[src/rtl/pe_simd_acc_if.sv]
`default_nettype none
// ============================================================================
// Module      : pe_simd_acc_if
// Description : Beat interface of the precision-configurable PE. It groups the
//               input beat (valid, mode, precision, clear, a, b, c) and the
//               result (valid, out, sat).
//               master = array controller, slave = PE.
// Ports       : i_valid, i_mode[1:0], i_prec_mode, i_acc_clear,
//               i_a[ACT_WIDTH], i_b[WGT_WIDTH], i_c[PE_OUT_WIDTH]  -> PE
//               o_valid, o_out[PE_OUT_WIDTH], o_sat                <- PE
// Revision    : 1.0 - initial release
// ============================================================================
interface pe_simd_acc_if #(
  parameter int ACT_WIDTH    = 16,
  parameter int WGT_WIDTH    = 16,
  parameter int PE_OUT_WIDTH = 32
) ();
  logic                    i_valid;
  logic [1:0]              i_mode;
  logic                    i_prec_mode;
  logic                    i_acc_clear;
  logic [ACT_WIDTH-1:0]    i_a;
  logic [WGT_WIDTH-1:0]    i_b;
  logic [PE_OUT_WIDTH-1:0] i_c;
  logic                    o_valid;
  logic [PE_OUT_WIDTH-1:0] o_out;
  logic                    o_sat;

  modport master (
    output i_valid, i_mode, i_prec_mode, i_acc_clear, i_a, i_b, i_c,
    input  o_valid, o_out, o_sat
  );

  modport slave (
    input  i_valid, i_mode, i_prec_mode, i_acc_clear, i_a, i_b, i_c,
    output o_valid, o_out, o_sat
  );
endinterface
`default_nettype wire

[src/rtl/pe_simd_acc.sv]
`default_nettype none
// ============================================================================
// Module      : pe_simd_acc
// Description : Precision-configurable processing element. Each beat issues
//               one signed multiply: either a full-width product or a LANES-way
//               packed dot product. The result is then combined as MULT, FMA
//               (+c) or ACC (local accumulator), and the output is saturated to
//               PE_OUT_WIDTH. The pipeline is product -> combine -> saturate, so
//               a beat captured at edge N is presented after edge N+2.
// Ports       : clk   - clock, rising edge
//               reset - synchronous, active-low
//               bus   - pe_simd_acc_if.slave (input beat and result)
// Revision    : 1.0 - initial release
// ============================================================================
module pe_simd_acc #(
  parameter int ACT_WIDTH    = 16,
  parameter int WGT_WIDTH    = 16,
  parameter int LANES        = 2,
  parameter int ACC_WIDTH    = 48,
  parameter int PE_OUT_WIDTH = 32
) (
  input  wire logic       clk,
  input  wire logic       reset,
  pe_simd_acc_if.slave    bus
);

  localparam int c_AL  = ACT_WIDTH / LANES;
  localparam int c_WL  = WGT_WIDTH / LANES;
  localparam int c_LPW = c_AL + c_WL;
  localparam int c_PW  = ACT_WIDTH + WGT_WIDTH;

  localparam logic [1:0] c_MODE_MULT = 2'd0;
  localparam logic [1:0] c_MODE_FMA  = 2'd1;
  localparam logic [1:0] c_MODE_ACC  = 2'd2;

  // ---------------- stage 1: product ----------------
  // Operands are sign-extended to the product width, so the low bits of an
  // unsigned multiply equal the signed product.
  logic [c_PW-1:0]      w_a_full;
  logic [c_PW-1:0]      w_b_full;
  logic [c_PW-1:0]      w_full;
  logic [ACC_WIDTH-1:0] w_lane_ext [LANES];
  logic [ACC_WIDTH-1:0] w_packed;
  logic [ACC_WIDTH-1:0] w_prod;
  logic [1:0]           w_mode_n;

  assign w_a_full = {{WGT_WIDTH{bus.i_a[ACT_WIDTH-1]}}, bus.i_a};
  assign w_b_full = {{ACT_WIDTH{bus.i_b[WGT_WIDTH-1]}}, bus.i_b};
  assign w_full   = w_a_full * w_b_full;

  generate
    for (genvar gi = 0; gi < LANES; gi++) begin : g_lane
      logic [c_LPW-1:0] w_la;
      logic [c_LPW-1:0] w_lb;
      logic [c_LPW-1:0] w_lp;
      assign w_la = {{c_WL{bus.i_a[gi*c_AL + c_AL - 1]}}, bus.i_a[gi*c_AL +: c_AL]};
      assign w_lb = {{c_AL{bus.i_b[gi*c_WL + c_WL - 1]}}, bus.i_b[gi*c_WL +: c_WL]};
      assign w_lp = w_la * w_lb;
      assign w_lane_ext[gi] = {{(ACC_WIDTH - c_LPW){w_lp[c_LPW-1]}}, w_lp};
    end
  endgenerate

  always_comb begin
    w_packed = '0;
    for (int i = 0; i < LANES; i++) begin
      w_packed = w_packed + w_lane_ext[i];
    end
  end

  assign w_prod   = bus.i_prec_mode ? w_packed
                                    : {{(ACC_WIDTH - c_PW){w_full[c_PW-1]}}, w_full};
  // The reserved encoding behaves as MULT, so normalise it once at the input.
  assign w_mode_n = (bus.i_mode == 2'd3) ? c_MODE_MULT : bus.i_mode;

  logic                    r_s1_valid;
  logic [1:0]              r_s1_mode;
  logic                    r_s1_clear;
  logic [PE_OUT_WIDTH-1:0] r_s1_c;
  logic [ACC_WIDTH-1:0]    r_s1_prod;

  // ---------------- stage 2: combine ----------------
  logic [ACC_WIDTH-1:0] r_acc;
  logic [ACC_WIDTH-1:0] w_sum;
  logic [ACC_WIDTH-1:0] w_c_ext;

  assign w_c_ext = {{(ACC_WIDTH - PE_OUT_WIDTH){r_s1_c[PE_OUT_WIDTH-1]}}, r_s1_c};

  always_comb begin
    w_sum = r_s1_prod;
    case (r_s1_mode)
      c_MODE_FMA: w_sum = r_s1_prod + w_c_ext;
      c_MODE_ACC: w_sum = (r_s1_clear ? '0 : r_acc) + r_s1_prod;
      default:    w_sum = r_s1_prod;
    endcase
  end

  logic                 r_s2_valid;
  logic [ACC_WIDTH-1:0] r_s2_sum;

  // ---------------- stage 3: saturate ----------------
  // The sum fits in PE_OUT_WIDTH exactly when all bits from the output sign
  // bit upward agree.
  logic [ACC_WIDTH-PE_OUT_WIDTH:0] w_hi;
  logic                            w_in_range;
  logic                            w_sign;
  logic [PE_OUT_WIDTH-1:0]         w_clip;

  assign w_hi       = r_s2_sum[ACC_WIDTH-1:PE_OUT_WIDTH-1];
  assign w_in_range = (&w_hi) | (~|w_hi);
  assign w_sign     = r_s2_sum[ACC_WIDTH-1];
  assign w_clip     = {w_sign, {(PE_OUT_WIDTH-1){~w_sign}}};

  logic                    r_out_valid;
  logic [PE_OUT_WIDTH-1:0] r_out;
  logic                    r_sat;

  always_ff @(posedge clk) begin
    if (!reset) begin
      r_s1_valid  <= 1'b0;
      r_s1_mode   <= c_MODE_MULT;
      r_s1_clear  <= 1'b0;
      r_s1_c      <= '0;
      r_s1_prod   <= '0;
      r_acc       <= '0;
      r_s2_valid  <= 1'b0;
      r_s2_sum    <= '0;
      r_out_valid <= 1'b0;
      r_out       <= '0;
      r_sat       <= 1'b0;
    end else begin
      r_s1_valid <= bus.i_valid;
      if (bus.i_valid) begin
        r_s1_mode  <= w_mode_n;
        r_s1_clear <= bus.i_acc_clear;
        r_s1_c     <= bus.i_c;
        r_s1_prod  <= w_prod;
      end

      // The accumulator is written here, one edge before the next beat's
      // combine, so back-to-back ACC beats chain without forwarding.
      r_s2_valid <= r_s1_valid;
      if (r_s1_valid) begin
        r_s2_sum <= w_sum;
        if (r_s1_mode == c_MODE_ACC) begin
          r_acc <= w_sum;
        end
      end

      // out/sat hold their value through bubbles.
      r_out_valid <= r_s2_valid;
      if (r_s2_valid) begin
        r_out <= w_in_range ? r_s2_sum[PE_OUT_WIDTH-1:0] : w_clip;
        r_sat <= ~w_in_range;
      end
    end
  end

  assign bus.o_valid = r_out_valid;
  assign bus.o_out   = r_out;
  assign bus.o_sat   = r_sat;

endmodule
`default_nettype wire

[src/flat_wrapper.sv]
// flat-port wrapper written by rule: the top's interface ports become plain ports
module pe_simd_acc_flat 
#(
  parameter int ACT_WIDTH    = 16,
  parameter int WGT_WIDTH    = 16,
  parameter int LANES        = 2,
  parameter int ACC_WIDTH    = 48,
  parameter int PE_OUT_WIDTH = 32
)
  (clk, reset, bus_i_valid, bus_i_mode, bus_i_prec_mode, bus_i_acc_clear, bus_i_a, bus_i_b, bus_i_c, bus_o_valid, bus_o_out, bus_o_sat);
  pe_simd_acc_if #(.ACT_WIDTH(ACT_WIDTH), .WGT_WIDTH(WGT_WIDTH), .PE_OUT_WIDTH(PE_OUT_WIDTH)) bus_i ();
  input  wire logic clk;
  input  wire logic reset;
  input wire logic [$bits(bus_i.i_valid)-1:0] bus_i_valid;
  input wire logic [$bits(bus_i.i_mode)-1:0] bus_i_mode;
  input wire logic [$bits(bus_i.i_prec_mode)-1:0] bus_i_prec_mode;
  input wire logic [$bits(bus_i.i_acc_clear)-1:0] bus_i_acc_clear;
  input wire logic [$bits(bus_i.i_a)-1:0] bus_i_a;
  input wire logic [$bits(bus_i.i_b)-1:0] bus_i_b;
  input wire logic [$bits(bus_i.i_c)-1:0] bus_i_c;
  output wire logic [$bits(bus_i.o_valid)-1:0] bus_o_valid;
  output wire logic [$bits(bus_i.o_out)-1:0] bus_o_out;
  output wire logic [$bits(bus_i.o_sat)-1:0] bus_o_sat;
  assign bus_i.i_valid = bus_i_valid;
  assign bus_i.i_mode = bus_i_mode;
  assign bus_i.i_prec_mode = bus_i_prec_mode;
  assign bus_i.i_acc_clear = bus_i_acc_clear;
  assign bus_i.i_a = bus_i_a;
  assign bus_i.i_b = bus_i_b;
  assign bus_i.i_c = bus_i_c;
  assign bus_o_valid = bus_i.o_valid;
  assign bus_o_out = bus_i.o_out;
  assign bus_o_sat = bus_i.o_sat;
  pe_simd_acc #(.ACT_WIDTH(ACT_WIDTH), .WGT_WIDTH(WGT_WIDTH), .LANES(LANES), .ACC_WIDTH(ACC_WIDTH), .PE_OUT_WIDTH(PE_OUT_WIDTH)) u_core (.clk(clk), .reset(reset), .bus(bus_i));
endmodule
[config.mk]
export PLATFORM = ihp-sg13g2
export DESIGN_NAME = pe_simd_acc_flat
export DESIGN_NICKNAME = d
export VERILOG_FILES = /design/src/rtl/pe_simd_acc_if.sv /design/src/rtl/pe_simd_acc.sv /design/src/flat_wrapper.sv
export SDC_FILE = /design/constraint.sdc
export NUM_CORES = 2
export LEC_CHECK = 0
export ABC_AREA = 1
export BUFFER_PORTS_ARGS = -buffer_cell sg13g2_buf_2
export CAP_MARGIN = 20
export CORE_MARGIN = 24
export CORE_UTILIZATION = 65
export CTS_CLUSTER_DIAMETER = 200
export DETAILED_ROUTE_END_ITERATION = 6
export HOLD_SLACK_MARGIN = 0.02
export MAX_ROUTING_LAYER = Metal4
export PLACE_DENSITY = 0.83
export SLEW_MARGIN = 15
export SYNTH_ARGS = -nofsm -noshare
export SYNTH_HDL_FRONTEND = slang
export SYNTH_SLANG_ARGS = --single-unit
[constraint.sdc]
create_clock -name clk -period 4.4 [get_ports clk]
set_input_delay 0.44 -clock clk [delete_from_list [all_inputs] [get_ports clk]]
set_output_delay 0.44 -clock clk [all_outputs]
set_load 0.05 [all_outputs]
Word-level counts from Yosys, hierarchy flattened
Cells that the tools add are included.
- output and inout port bits: 34
- register bits after elaboration: 215
- add/sub/neg operators: 3
- multiplexer cells: 5
- reductions and logical operators: 4
- eq/ne operators: 3
- multipliers: 3
- bitwise gates (word level): 3
- operators by type and width (operator ; count):
    adder 48 bit ; 2
    2-to-1 mux 48 bit ; 2
    case mux 48 bit (2 select lines) ; 1
    multiplier 16 x 16 -> 32 bit ; 1
    multiplier 8 x 8 -> 16 bit ; 2
    2-to-1 mux 32 bit ; 1
    adder 16 x 16 -> 17 bit ; 1
    AND reduction 17 bit ; 1
    OR reduction 17 bit ; 1
    == test 2 bit, second input constant ; 2
    == test 2 x 1 -> 1 bit, second input constant ; 1
    2-to-1 mux 2 bit ; 1
    NOT 1 bit ; 2
    AND reduction 2 bit ; 1
    logical NOT 1 bit ; 1
    OR 1 bit ; 1

Logic depth before layout (Yosys ltp)
- word-level depth: 4
- mapped depth: 51

Least setup slack after synthesis
Ideal clock, no wire load.
- path type: input to register
- start point: input port bus_i_b[11]
- end point: register u_core.r_s1_prod[23]
- stages: 38
- data arrival time: 3.806 ns
- slack: 0.456 ns
- path buffers: 4
- data required time: 4.262 ns
- cells stage by stage: buf_8 -> buf_8 -> nand2_2 -> xor2_1 -> xnor2_1 -> xor2_1 -> xor2_1 -> xor2_1 -> xnor2_1 -> xor2_1 -> xor2_1 -> xnor2_1 -> xor2_1 -> xnor2_1 -> xnor2_1 -> nand2b_1 -> nand2_1 -> nand2_1 -> [2 not listed] -> nand2_2 -> nand2_1 -> nand2_2 -> nand2_1 -> nand2_2 -> nand2_1 -> and2_1 -> inv_1 -> nand2_1 -> nand2_1 -> a21oi_1 -> nand2b_1 -> nand2_1 -> a21oi_2 -> a21oi_1 -> buf_4 -> buf_8 -> a221oi_1
- longest elaborated chain between the ends: 3
- ends and longest elaborated chain (what ; RTL line ; text):
    start, declared ; flat_wrapper.sv:19 ; input wire logic [$bits(bus_i.i_b)-1:0] bus_i_b;
    multiplier 8 x 8 -> 16 bit ; pe_simd_acc.sv:58 ; assign w_lp = w_la * w_lb;
    adder 16 x 16 -> 17 bit ; pe_simd_acc.sv:66 ; w_packed = w_packed + w_lane_ext[i];
    2-to-1 mux 48 bit * ; pe_simd_acc.sv:70 ; assign w_prod = bus.i_prec_mode ? w_packed
    end signal, assigned ; pe_simd_acc.sv:136 ; r_s1_prod <= w_prod;
    end, declared ; pe_simd_acc.sv:79 ; logic [ACC_WIDTH-1:0] r_s1_prod;
Every way passes the cells marked *; elsewhere a longest branch is shown, timed or not.
A chain may end at the register's enable or synchronous reset.

Final worst setup path
- start point: input port bus_i_b[9]
- end point: register u_core.r_s1_prod[30]
The elaborated chain is that of the path after synthesis.

==> flow_metrics.env <==
export IMPL_status="finished with violations"
export IMPL_violations="fanout limit"
export IMPL_wl_per_cell_um=20.9
export IMPL_yosys_warnings=1
export IMPL_netlist_cell_type_count=34
export IMPL_grt_use_total_pct=16.9
export IMPL_ios=105
export IMPL_syn2layout_area_growth_pct=10.7
export IMPL_fin_nets=4752
export IMPL_avgSynthCellArea_um2=11.4
export IMPL_detailed_place_area_mm2=0.0502
export IMPL_metal2_length_um=49000
export IMPL_clk_latency_ns=0.38
export IMPL_ctsHoldBuffers=0
export IMPL_cpMostUsedCell="nand2_2"
export IMPL_syn_area_mm2=0.0471
export IMPL_die_w_um=317
export IMPL_grt_pass1_wl_um=154000
export IMPL_fmax_mhz=242
export IMPL_cts_tree="done"
export IMPL_grt_ovfl_total=0
export IMPL_core_mm2=0.0713
export IMPL_finalHoldViolCount=0
export IMPL_grt_pass1_vias=25500
export IMPL_detail_route_vias_per_cell=5.71
export IMPL_layout_common_cells="nand2_1, xnor2_1, inv_1"
export IMPL_slew_violations=0
export IMPL_clkTransAtPathRegs_ns=0.03
export IMPL_powerDensity_mw_per_mm2=344
export IMPL_die_y_um=317
export IMPL_dr_wl_metal4_um=6910
export IMPL_hold_ws_ns=0.259
export IMPL_wl_um=97900
export IMPL_dp_cells=4587
export IMPL_drv_cap=0
export IMPL_p_sw_mw=8.18
export IMPL_crit_path_top_delay_cell="o21ai_1"
export IMPL_io_buffer_count=104
export IMPL_gp_congestion=0.675
export IMPL_diodes=0
export IMPL_pwr_share_clk_pct=9.2
export IMPL_worst_slew_pin_slew_ns=0.460
export IMPL_startpoint_type="primary input"
export IMPL_slew_limit_headroom_pct=81.7
export IMPL_dr_wl_metal3_um=42000
export IMPL_setup_slack_ns=0.273
export IMPL_holdCritPathClass="primary input to register"
export IMPL_drt_iter0_drc=1624
export IMPL_num_vias=26800
export IMPL_start_util_pct=66.2
export IMPL_hp_start="bus_i_c[1]"
export IMPL_worstPathRequired_ns=4.66
export IMPL_place_ws_ns=-0.0530
export IMPL_seqPwrFrac_pct=15.4
export IMPL_crit_path_end_kind="register"
export IMPL_drive_gt1_share_pct=6.79
export IMPL_syn_inst=4120
export IMPL_tapCellCount=0
export IMPL_grt_max_degree=17
export IMPL_ys_ff_latch=199
export IMPL_rr_startpoint="u_core.r_s1_mode[1]"
export IMPL_cp_arrival_ns=4.38
export IMPL_fin_area_mm2=0.0522
export IMPL_place_hpwl_um=82900
export IMPL_row_count=70
export IMPL_first_pass_iters=5
export IMPL_setup_viol=0
export IMPL_cts_buffers=49
export IMPL_leakagePower_nw=1430
export IMPL_comb_power_share_pct=75.4
export IMPL_clock_sinks=199
export IMPL_cts_max_path_buffers=3
export IMPL_dieArea_mm2=0.101
export IMPL_peakVddDrop_mv=23.9
export IMPL_clock_skew_ns=0.00996
export IMPL_min_period_ns=4.13
export IMPL_finalNonFillerCells=4686
export IMPL_seq_area_frac_synth_pct=20.7
export IMPL_post_route_period_util_pct=93.8
export IMPL_drv_fanout=1
export IMPL_cp_startpoint="bus_i_b[9]"
export IMPL_ctsHtreeMaxLevel=5
export IMPL_r2r_slack_ns=0.36
export IMPL_n_fill_cell=3663
export IMPL_ant_nets=0
export IMPL_final_common_cell="nand2_1"
export IMPL_cp_top_family="XOR/XNOR gates"
export IMPL_cp_max_fo=8
export IMPL_synth_flop_cell="dfrbpq_1"
export IMPL_root_buffer="buf_8"
export IMPL_p_total_mw=17.9
export IMPL_switching_share_pct=45.6
export IMPL_critPathBufInv=6
export IMPL_drc=0
export IMPL_critical_path_class="primary input to register"
export IMPL_p_int_mw=9.77
export IMPL_cpPeakStageDelay_ns=0.25
export IMPL_antenna_found_initial=0
==> worst paths after layout <==
check | endpoint | cells past startpoint
worst max-delay path | u_core.r_s1_prod[30] | 38
worst min-delay path | u_core.r_s1_c[1] | 3
worst max register to register | u_core.r_acc[38] | 45
worst min register to register | u_core.r_s1_c[7] | 2
==> cells in the mapped netlist (29+ instances only) <==
cell	instances	area (µm²)
nand2_2	60	653
a21oi_1	427	3870
nand2_1	677	4910
dfrbpq_1	199	9750
a22oi_1	33	358
buf_8	31	731
xor2_1	303	4400
xnor2_1	452	6560
nand2b_1	104	943
o21ai_1	309	2800
nand3_1	167	1520
nor3_1	30	272
a21o_1	86	1090
nor2_1	352	2550
nor2b_1	84	762
inv_1	434	2360
buf_2	29	263
and2_1	101	916
buf_1	142	1030
==> power by group through the flow <==
| stage | logic (mW) | clock network (mW) | registers [mW] |
|---|---|---|---|
| finish | 13.5 | 1.64 | 2.77 |
| global route | 15.0 | 1.72 | 2.78 |
| floorplan | 10.4 | 0 | 2.79 |
| detailed placement | 13.2 | 0 | 2.79 |
| CTS | 13.2 | 1.65 | 2.77 |
| global placement | 12.9 | 0 | 2.78 |
==> cell type report <==
cell class | instances | area [µm²] | share of cell area, %
clock buffer | 49 | 1500 | 2.88
clock inverter | 7 | 38.1 | 0.0730
inverter | 440 | 2410 | 4.61
multi-input combinational | 3260 | 32700 | 62.6
sequential | 199 | 9750 | 18.7
tie | 199 | 1440 | 2.77
timing repair buffer | 532 | 4380 | 8.39
==> timing repair <==
| item | 4_1_cts | 5_1_grt |
|---|---|---|
| setup endpoints to repair | 0 | 46 |
| setup buffers | 0 | 43 |
| gates resized for setup | 0 | 37 |
==> routing by layer <==
metal	global-route usage (%)	vias up	share of wire, %
Metal5	-	-	0
Metal1	-	14200	-
Metal4	0.622	0	7.1
Metal3	19.4	951	43
Metal2	30.2	11700	50
==> flip-flops by register name, summed over array words and instances (netlist names) <==
register,count
u_core.bus.o_out,32
u_core.bus.o_sat,1
u_core.bus.o_valid,1
u_core.r_acc,48
u_core.r_s1_c,32
u_core.r_s1_clear,1
u_core.r_s1_mode,2
u_core.r_s1_prod,32
u_core.r_s1_valid,1
u_core.r_s2_sum,48
u_core.r_s2_valid,1
==> worst register-to-register path: cells and delay by family (launching register included) <==
kind	cells	stage delay, ns
AOI/OAI and AO/OA	9	0.97
xor gates and xnor gates	1	0.18
buffers and inverters	3	0.21
DFF	1	0.20
and+or+nand+nor	32	2.38
==> kinds of logic (layout without fill, tap and decap cells) <==
group | count (synthesis) | count (layout) | share of synthesized area [%]
and+or+nand+nor | 1616 | 1616 | 27.5
AOI/OAI and AO/OA | 889 | 889 | 18.3
xor gates and xnor gates | 755 | 755 | 23.2
buffers and inverters | 660 | 1028 | 10.2
DFF | 199 | 199 | 20.7
other | 1 | 199 | 0.0154
==> metrics by stage <==
| stage | setup TNS [ns] | util [%] |
|---|---|---|
| after global placement | 0 | 70.4 |
| final | 0 | 73.2 |
| after global routing | -0.266 | 73.2 |
| after CTS | 0 | 72.6 |
| after detailed placement | -0.319 | 70.4 |
| after floorplan | 0 | - |
Note: power is estimated with default switching activity, not from simulation.
